File: src/rtl/irq_controller.sv
// Prioritized, vectored interrupt controller: per-source edge latches, MASK/PENDING/STATUS
// I/O registers, and a non-nesting IDLE -> REQ -> SERVICE handshake with control.

module irq_source (
  input  logic clk,
  input  logic rst_n,
  input  logic irqIn,
  input  logic clr,
  output logic pending
);
  logic irqQ;

  // A fresh rising edge overrides any clear arriving in the same cycle.
  always_ff @(posedge clk or negedge rst_n) begin
    if (!rst_n) begin
      irqQ    <= 1'b0;
      pending <= 1'b0;
    end else begin
      irqQ    <= irqIn;
      pending <= (irqIn & ~irqQ) | (pending & ~clr);
    end
  end
endmodule

module irq_controller #(
  parameter int          NUM_IRQ     = 4,
  parameter logic [15:0] VECTOR_BASE = 16'h00F0,
  parameter logic [7:0]  BASE_ADDR   = 8'hF0
) (
  input  logic               clk,
  input  logic               rst_n,
  input  logic [NUM_IRQ-1:0] irqIn,
  input  logic               interruptEnable,
  input  logic               instrBoundary,
  output logic               irqReq,
  output logic [15:0]        irqVector,
  input  logic               irqAck,
  input  logic               irqDone,
  output logic               inService,
  input  logic [7:0]         ioAddr,
  input  logic [7:0]         ioWriteData,
  input  logic               ioWriteEn,
  input  logic               ioReadEn,
  output logic [7:0]         ioReadData
);
  localparam logic [7:0] ADDR_MASK = BASE_ADDR;
  localparam logic [7:0] ADDR_PEND = BASE_ADDR + 8'd1;
  localparam logic [7:0] ADDR_STAT = BASE_ADDR + 8'd2;

  typedef enum logic [1:0] {IDLE, REQ, SERVICE} state_t;

  state_t             state, stateNxt;
  logic [1:0]         id, idNxt, winner;
  logic [NUM_IRQ-1:0] mask, pending, eligible, clrVec;
  logic               ackClr, wrMask, wrPend;
  logic [7:0]         statusVal, rdNxt;

  assign wrMask   = ioWriteEn && (ioAddr == ADDR_MASK);
  assign wrPend   = ioWriteEn && (ioAddr == ADDR_PEND);
  assign eligible = pending & mask;
  assign ackClr   = (state == REQ) && irqAck;

  genvar gi;
  generate
    for (gi = 0; gi < NUM_IRQ; gi++) begin : gSrc
      assign clrVec[gi] = (wrPend & ioWriteData[gi]) | (ackClr & (id == 2'(gi)));
      irq_source uSrc (
        .clk     (clk),
        .rst_n   (rst_n),
        .irqIn   (irqIn[gi]),
        .clr     (clrVec[gi]),
        .pending (pending[gi])
      );
    end
  endgenerate

  // Scan high to low so the lowest eligible index is the one left standing.
  always_comb begin
    winner = 2'd0;
    for (int i = NUM_IRQ - 1; i >= 0; i--)
      if (eligible[i]) winner = 2'(i);
  end

  always_ff @(posedge clk or negedge rst_n) begin
    if (!rst_n) begin
      state <= IDLE;
      id    <= 2'd0;
      mask  <= '0;
    end else begin
      state <= stateNxt;
      id    <= idNxt;
      if (wrMask) mask <= ioWriteData[NUM_IRQ-1:0];
    end
  end

  // Outputs decode from registered state only, so ack/done never reach irqReq combinationally.
  always_comb begin
    stateNxt  = state;
    idNxt     = id;
    irqReq    = 1'b0;
    inService = 1'b0;
    case (state)
      IDLE:
        if (instrBoundary && interruptEnable && (|eligible)) begin
          idNxt    = winner;
          stateNxt = REQ;
        end
      REQ: begin
        irqReq = 1'b1;
        if (irqAck) stateNxt = SERVICE;
      end
      SERVICE: begin
        inService = 1'b1;
        if (irqDone) stateNxt = IDLE;
      end
      default: stateNxt = IDLE;
    endcase
  end

  assign irqVector = VECTOR_BASE + {12'd0, id, 2'b00};
  assign statusVal = {inService, irqReq, 4'd0, id};

  always_comb begin
    rdNxt = 8'd0;
    if (ioReadEn) begin
      if      (ioAddr == ADDR_MASK) rdNxt = 8'(mask);
      else if (ioAddr == ADDR_PEND) rdNxt = 8'(pending);
      else if (ioAddr == ADDR_STAT) rdNxt = statusVal;
    end
  end

  always_ff @(posedge clk or negedge rst_n) begin
    if (!rst_n) ioReadData <= 8'd0;
    else        ioReadData <= rdNxt;
  end
endmodule

File: config.mk
export PLATFORM = ihp-sg13g2
export DESIGN_NAME = irq_controller
export DESIGN_NICKNAME = d
export VERILOG_FILES = /design/src/rtl/irq_controller.sv
export SDC_FILE = /design/constraint.sdc
export NUM_CORES = 1
export LEC_CHECK = 0
export BUFFER_PORTS_ARGS = -buffer_cell sg13g2_buf_4
export CORE_UTILIZATION = 43
export CTS_CLUSTER_DIAMETER = 40
export CTS_CLUSTER_SIZE = 7
export DETAILED_ROUTE_END_ITERATION = 8
export PLACE_DENSITY = 0.8
export SYNTH_ARGS = -nofsm -noshare
export SYNTH_HDL_FRONTEND = slang
export SYNTH_HIERARCHICAL = 1
export SYNTH_SLANG_ARGS = --single-unit
File: constraint.sdc
create_clock -name clk -period 0.88 [get_ports clk]
set_input_delay 0.088 -clock clk [delete_from_list [all_inputs] [get_ports clk]]
set_output_delay 0.088 -clock clk [all_outputs]
set_load 0.01 [all_outputs]
==> summary.txt, run 1 <==
Status
  – Status: complete, but fails checks
  – Failing checks: setup timing

Global routing
  – Global-route wire length before repair: 6364 um
  – Total gr overflow: 0
  – Largest net degree at the start of global routing: 9
  – Overall Global Routing Usage: 5.837%
  – Initial antenna violation count: 0
  – Vias in the first global route: 953

Timing
  – Max-fanout violation count: 0
  – Clock skew: 9.397 ps
  – Final setup viols: 1
  – PnR worst setup slack: -1.748 ps
  – Tcrit/Tclk final: 100.2%
  – Slew @ Worst Pin: 184.1 ps
  – Final Hold Vio Count: 0
  – Fin Hold WS: 34.48 ps
  – Final period demand of the worst path: 881.7 ps
  – Fmax: 1.134 GHz
  – Final Slew Violations: 0
  – RSZ-0062 raised after global routing: yes
  – Slew headroom: 92.66%

Cells and area
  – Post-layout util: 62.34%
  – Share of cells above drive strength 1: 31.14%
  – Fill cells: 219
  – Nets@finish: 195
  – Final Cell Area: 0.002673 mm^2
  – Area delta synth->final: 38.31%
  – Ant diodes: 0

Setup path
  – WP data required: 980 ps
  – Largest stage delay, worst path: 220 ps
  – Crit path max fanout: 4
  – Worst Path Arrival: 980 ps
  – CP Cell Sequence: a22oi_1, inv_1, o21ai_1, mux2_1
  – Setup CP Type: flip-flop to flip-flop
  – Crit path max-delay family: compound AO/OA/AOI/OAI gates
  – Worst setup EP type: flip-flop
  – CP bufs+invs: 1
  – Startpoint Class: flip-flop
  – Slowest library cell on the worst path: dfrbpq_1

Synth
  – Syn Area/Cell: 17.25 um^2
  – Post-Syn Instances: 112
  – Post-synthesis xor/xnor area fraction: 0%
  – Compound-Gate Fraction of Synth Area: 10.60%
  – Seq cells post-synth: 22
  – Mapped cell area: 0.001932 mm^2
  – Largest family of logic cells by synthesized area: simple AND/OR/NAND/NOR gates
  – Ys Warns: 7
  – Share of the yosys chip area belonging to registers: 55.78%
  – Simple-gate share of the synthesized area: 15.68%
  – Yosys cell types: 22
  – Synth top area share: 55.78%
  – Synth top area cells: dfrbpq_1 (56%), mux2_1 (6.6%), buf_1 (6.0%)
  – Leading area contributor after synthesis: dfrbpq_1
  – Post-synthesis mux area share: 6.573%

Place
  – Final HPWL DP: 3233 um
  – Port Buf Inserts: 33
  – Gp weighted congestion: 0.5335
  – Placed Area: 0.002442 mm^2

Drt
  – WL/cell: 24.50 um
  – Final wirelength: 4091 um
  – Iter 0 DRT Violations: 57
  – Antenna Violating Nets Remaining: 0
  – TritonRoute pass-1 iters: 4
  – Post-route DRC: 0
  – Avg Vias per Cell: 5.257
  – Vias: 878

Floorplanning
  – Die area: 0.01041 mm^2
  – Tap Cells: 0
  – Die Y-Extent: 102.0 um
  – Core area: 0.004287 mm^2
  – IO Count: 54
  – Initial Util: 45.07%
  – # rows: 17
  – Die X: 102.0 um

Clocking
  – Clock latency on the worst-skew pair: 210 ps
  – Total CTS buffers: 5
  – Clk pin slew, worst setup/hold paths: 70 ps
  – Clock Path Buffers: 2
  – Root buf cell: buf_2
  – H-tree Lvls: 2
  – CTS tree: done
  – Clk sinks: 22

Power
  – Maximum VDD drop: 8.628 mV
  – P per Cell Area: 777.4 mW/mm^2
  – Static Leak: 120.6 nW

Flow run
  – Max-cap violation count: 0

Min path
  – Hold Path Class: input pin to flip-flop
==> Yosys cell counts (all sizes together) <==
master  count
a22oi       5
tiehi       1
a21o        4
mux2        7
tielo       1
inv        12
or3         1
nand4       1
buf        17
nor3        8
nor2        3
nand3       1
and4        2
and2        2
nor4        2
a21oi       4
nand2       6
o21ai       7
dfrbpq     22
nand2b      6
==> cell families (layout without fill, tap and decap cells) <==
kind of cell    after synthesis  after routing
compound gates               20             20
other cells                   2             16
simple gates                 32             32
mux                           7              7
flops                        22             22
buf+inv                      29             70
==> path summary, 6_finish.rpt <==
path                       slack [ps]              endpoint  depth (start not counted)               from
max in group asynchronous         580         ioReadData[1]                          2              rst_n
min                                30         ioReadData[3]                          2          ioAddr[1]
max                                -2                 id[0]                          4            mask[1]
min in group asynchronous          90              state[1]                          1              rst_n
max reg2reg                        -2                 id[0]                          4            mask[1]
min reg2reg                       270  gSrc[3].uSrc/pending                          1  gSrc[3].uSrc/irqQ
==> metal layers <==
layer | wire length (um) | global-route usage [%] | vias up
Metal1 | - | - | 473
Metal3 | 1734 | 8.599 | 20
Metal4 | 139 | 0.3282 | 0
Metal2 | 2217 | 15.42 | 385
Metal5 | 0 | 0 | -
==> flip-flops by register name, summed over array words and instances, names as in the netlist <==
name               count
id                     2
state                  2
gSrc.uSrc/irqQ         4
gSrc.uSrc/pending      4
mask                   4
ioReadData             6
==> per-stage QoR <==
stage	std cells	worst slack, ps	power [W]	setup TNS, ps
after floorplan	126	7.690	0.001568	0
after global placement	151	-120.7	0.001706	-893.9
after detailed placement	151	-166.3	0.001718	-1223
after CTS	162	12.57	0.002048	0
after global routing	167	-59.79	0.002172	-213.4
final	167	-1.748	0.002078	-1.748
==> power by group <==
part           total (W)  switching [W]  internal [W]
Combinational   0.000301       0.000137      0.000164
Clock           0.000328       0.000207      0.000120
Sequential       0.00145      0.0000522       0.00140
==> cell type report <==
cell class	count	area, um^2	area share, %
clock buffers	5	45.36	1.697
clock inverters	2	10.89	0.4073
inverters	12	68.95	2.580
multi-input cells	59	673.1	25.19
flip-flops and latches	22	1080	40.39
tie cells	16	116.1	4.345
repair buffers	51	678.6	25.39
==> layout by cell type (no fill, tap or decap), types with 3 or more instances in the layout <==
cell | Yosys | layout
mux2_1 | 7 | 7
nand2_1 | 6 | 5
a22oi_1 | 5 | 5
o21ai_1 | 7 | 7
a21o_1 | 4 | 4
nor3_2 | 1 | 5
buf_1 | 16 | 10
a21oi_1 | 4 | 4
buf_2 | 0 | 8
dfrbpq_1 | 22 | 21
inv_1 | 12 | 12
buf_4 | 0 | 31
dlygate4sd3_1 | 0 | 5
tiehi | 1 | 4
nor2_1 | 3 | 3
tielo | 1 | 12
nor3_1 | 7 | 3
nand2b_1 | 6 | 5
==> timing repair <==
action,4_1_cts,5_1_grt
gates cloned,0,0
resized for setup,2,10
setup endpoints to repair,4,7
pin swaps,0,1
hold endpoints to repair,4,2
setup buffers,0,4
hold buffers,4,1
Power figures use the tool's default switching activity.
==> inputs of run 2 (changes only) <==
Settings changed: PLACE_DENSITY 0.8 to 0.77.
==> run 2 against run 1 <==
  * The run still ends with setup timing unresolved
  * Sequential cell count did not move
  * Wire length up 2.7%
  * Maximum frequency shrank 2.9%
  * Sequential share of layout area rose by 0.47 points
  * Via count increased by 0.68%
  * Clock power down 2%
  * Combinational power shrank 5%
  * Sequential power about the same
  * Die area did not move
  * Critical path depth is 3 higher
  * First-iteration DRC count is 25% lower
==> summary.txt, run 2 (synthesized netlist as in run 1, its figures left out) <==
Power
  – Static Leak: 120.1 nW (-0.47%)
  – Maximum VDD drop: 7.410 mV (-14%)
  – P per Cell Area: 778.3 mW/mm^2 (+0.12%)

Place
  – Placed Cells: 152 (+0.66%)
  – Placed Area: 0.002448 mm^2 (+0.22%)
  – Post-placement setup slack: -198.2 ps (-31.87 ps)
  – Gp weighted congestion: 0.5490 (+2.9%)
  – Port Buf Inserts: 33 (unchanged)
  – Final HPWL DP: 3365 um (+4.1%)

Timing
  – Final Hold Vio Count: 0 (unchanged)
  – Tcrit/Tclk final: 103.2% (+3.0 points)
  – Fmax: 1.101 GHz (-2.9%)
  – Slew @ Worst Pin: 188.0 ps (+3.975 ps)
  – Slew headroom: 92.50% (-0.16 points)
  – RSZ-0062 raised after global routing: yes
  – PnR worst setup slack: -28.20 ps (-26.45 ps)
  – Max-fanout violation count: 0 (unchanged)
  – Final setup viols: 1 (unchanged)
  – Final Slew Violations: 0 (unchanged)
  – Clock skew: 6.399 ps (-2.998 ps)
  – Final period demand of the worst path: 908.2 ps (+26.45 ps)
  – Fin Hold WS: 33.50 ps (-0.9777 ps)

Global routing
  – Vias in the first global route: 914 (-4.1%)
  – Overall Global Routing Usage: 5.798% (-0.040 points)
  – Total gr overflow: 0 (unchanged)
  – Initial antenna violation count: 0 (unchanged)
  – Global-route wire length before repair: 6285 um (-1.2%)
  – Largest net degree at the start of global routing: 9 (unchanged)

Setup path
  – Worst Setup SP: state[1]
  – Setup CP Type: flip-flop to flip-flop
  – CP dominant cell by count: nand2b_1
  – WP data required: 960 ps (-20 ps)
  – Largest stage delay, worst path: 200 ps (-20 ps)
  – Slowest library cell on the worst path: dfrbpq_2
  – Critical R2R Capture: gSrc[1].uSrc/pending
  – Crit path capture: gSrc[1].uSrc/pending
  – Reg2reg start: state[1]
  – Startpoint Class: flip-flop
  – Worst setup EP type: flip-flop
  – Crit path max fanout: 5 (+1)
  – R2R setup slack: -30 ps (-30 ps)
  – CP Cell Sequence: nand2b_1, inv_2, nand2_2, nor3_2, a21o_1, nand2b_1, o21ai_1
  – CP bufs+invs: 1 (unchanged)
  – Worst r2r path cells: 7 (+3)
  – Worst path depth: 7 (+3)
  – Worst Path Arrival: 990 ps (about the same)
  – Crit path max-delay family: simple AND/OR/NAND/NOR gates

Drt
  – Vias: 884 (+0.68%)
  – WL/cell: 25.00 um (+2.1%)
  – TritonRoute pass-1 iters: 4 (unchanged)
  – Metal2 WL: 2237 um (+0.90%)
  – Antenna Violating Nets Remaining: 0 (unchanged)
  – Detail Route Metal4 WL: 209 um (+50%)
  – Final wirelength: 4200 um (+2.7%)
  – Metal3 wire length: 1739 um (+0.29%)
  – Iter 0 DRT Violations: 43 (-25%)
  – Post-route DRC: 0 (unchanged)
  – Avg Vias per Cell: 5.262 (about the same)

Floorplanning
  – # rows: 17 (unchanged)
  – Tap Cells: 0 (unchanged)
  – Die area: 0.01041 mm^2 (unchanged)
  – Die X: 102.0 um (unchanged)
  – Die Y-Extent: 102.0 um (unchanged)
  – IO Count: 54 (unchanged)
  – Core area: 0.004287 mm^2 (unchanged)
  – Initial Util: 45.07% (unchanged)

Clocking
  – H-tree Lvls: 2 (unchanged)
  – CTS tree: done
  – Root buf cell: buf_2
  – Clk pin slew, worst setup/hold paths: 70 ps (about the same)
  – Clk sinks: 22 (unchanged)
  – Clock latency on the worst-skew pair: 200 ps (about the same)
  – Total CTS buffers: 5 (unchanged)
  – Clock Path Buffers: 2 (unchanged)

Cells and area
  – Final Cell Area: 0.002642 mm^2 (-1.2%)
  – Share of cells above drive strength 1: 28.57% (-2.6 points)
  – Most frequent cells in the layout: buf_4 (33), dfrbpq_1 (21), buf_1 (14), inv_1 (13), tielo (12)
  – Most common cell after layout, fill and taps aside: buf_4
  – Top reg by flops: ioReadData
  – Area delta synth->final: 36.71%
  – Layout Cells excl Fill: 168 (+0.60%)
  – Nets@finish: 196 (+0.51%)
  – Max reg flops: 6 (unchanged)
  – Fill cells: 221 (+0.91%)
  – Ant diodes: 0 (unchanged)

Min path
  – Hold Path Class: input pin to flip-flop

Status
  – Status: complete, but fails checks
  – Failing checks: setup timing

Flow run
  – Max-cap violation count: 0 (unchanged)
-- run 2: cell count changes in the layout (fill, tap and decap cells not counted) --
cell / before / now
buf_1: 10 / 14
buf_2: 8 / 6
buf_4: 31 / 33
buf_8: 2 / 0
dlygate4sd3_1: 5 / 4
inv_1: 12 / 13
inv_2: 2 / 1
nand2b_1: 5 / 6
nand2b_2: 1 / 0
-- run 2: routing by layer --
layer	part of all wire, %	up-vias	GRT usage (%)
Metal1	-	475	-
Metal2	53	375	15.47
Metal3	41	32	8.530
Metal4	5.0	2	0.1875
Metal5	0.33	-	0
-- run 2: worst min path at each step --
stage	startpoint	end	slack, ps	cells past startpoint
2_1_floorplan	irqIn[0]	gSrc[0].uSrc/irqQ	120	0
3_3_place_gp	irqIn[2]	gSrc[2].uSrc/irqQ	180	1
3_5_place_dp	irqIn[3]	gSrc[3].uSrc/irqQ	180	1
4_1_cts	ioAddr[0]	ioReadData[6]	20	2
5_1_grt	ioAddr[0]	ioReadData[6]	0.08	2
6_report	ioAddr[0]	ioReadData[7]	30	2
-- run 2: timing repair --
item / in CTS / in global routing
endpoints found under the hold margin: 4 / 0
resized for setup: 2 / 5
hold buffers: 4 / 0
setup buffers: 2 / 3
pin swaps: 1 / 2
setup endpoints to repair: 4 / 4
-- run 2: final cells by class --
class,instances,area (um^2),share of cell area [%]
Clock inverter,2,10.89,0.4121
Timing Repair Buffer,52,655.0,24.79
Inverter,12,67.13,2.541
Tie cell,16,116.1,4.396
Multi-Input combinational cell,59,667.7,25.27
Sequential cell,22,1080,40.87
Clock buffer,5,45.36,1.717
-- run 2: report_power, final --
part | internal [W] | switching [W]
Combinational | 0.000151 | 0.000136
Clock | 0.000120 | 0.000202
Sequential | 0.00140 | 0.0000501
Total | 0.00167 | 0.000388
-- run 2: through the flow --
step                util (%)  TNS [ps]  total power, W
floorplan                  -         0        0.001568
global placement       57.09    -901.1        0.001706
detailed placement     57.09     -1341        0.001717
CTS                    60.39         0        0.002049
global route           61.62    -232.3        0.002148
finish                 61.62    -28.20        0.002056
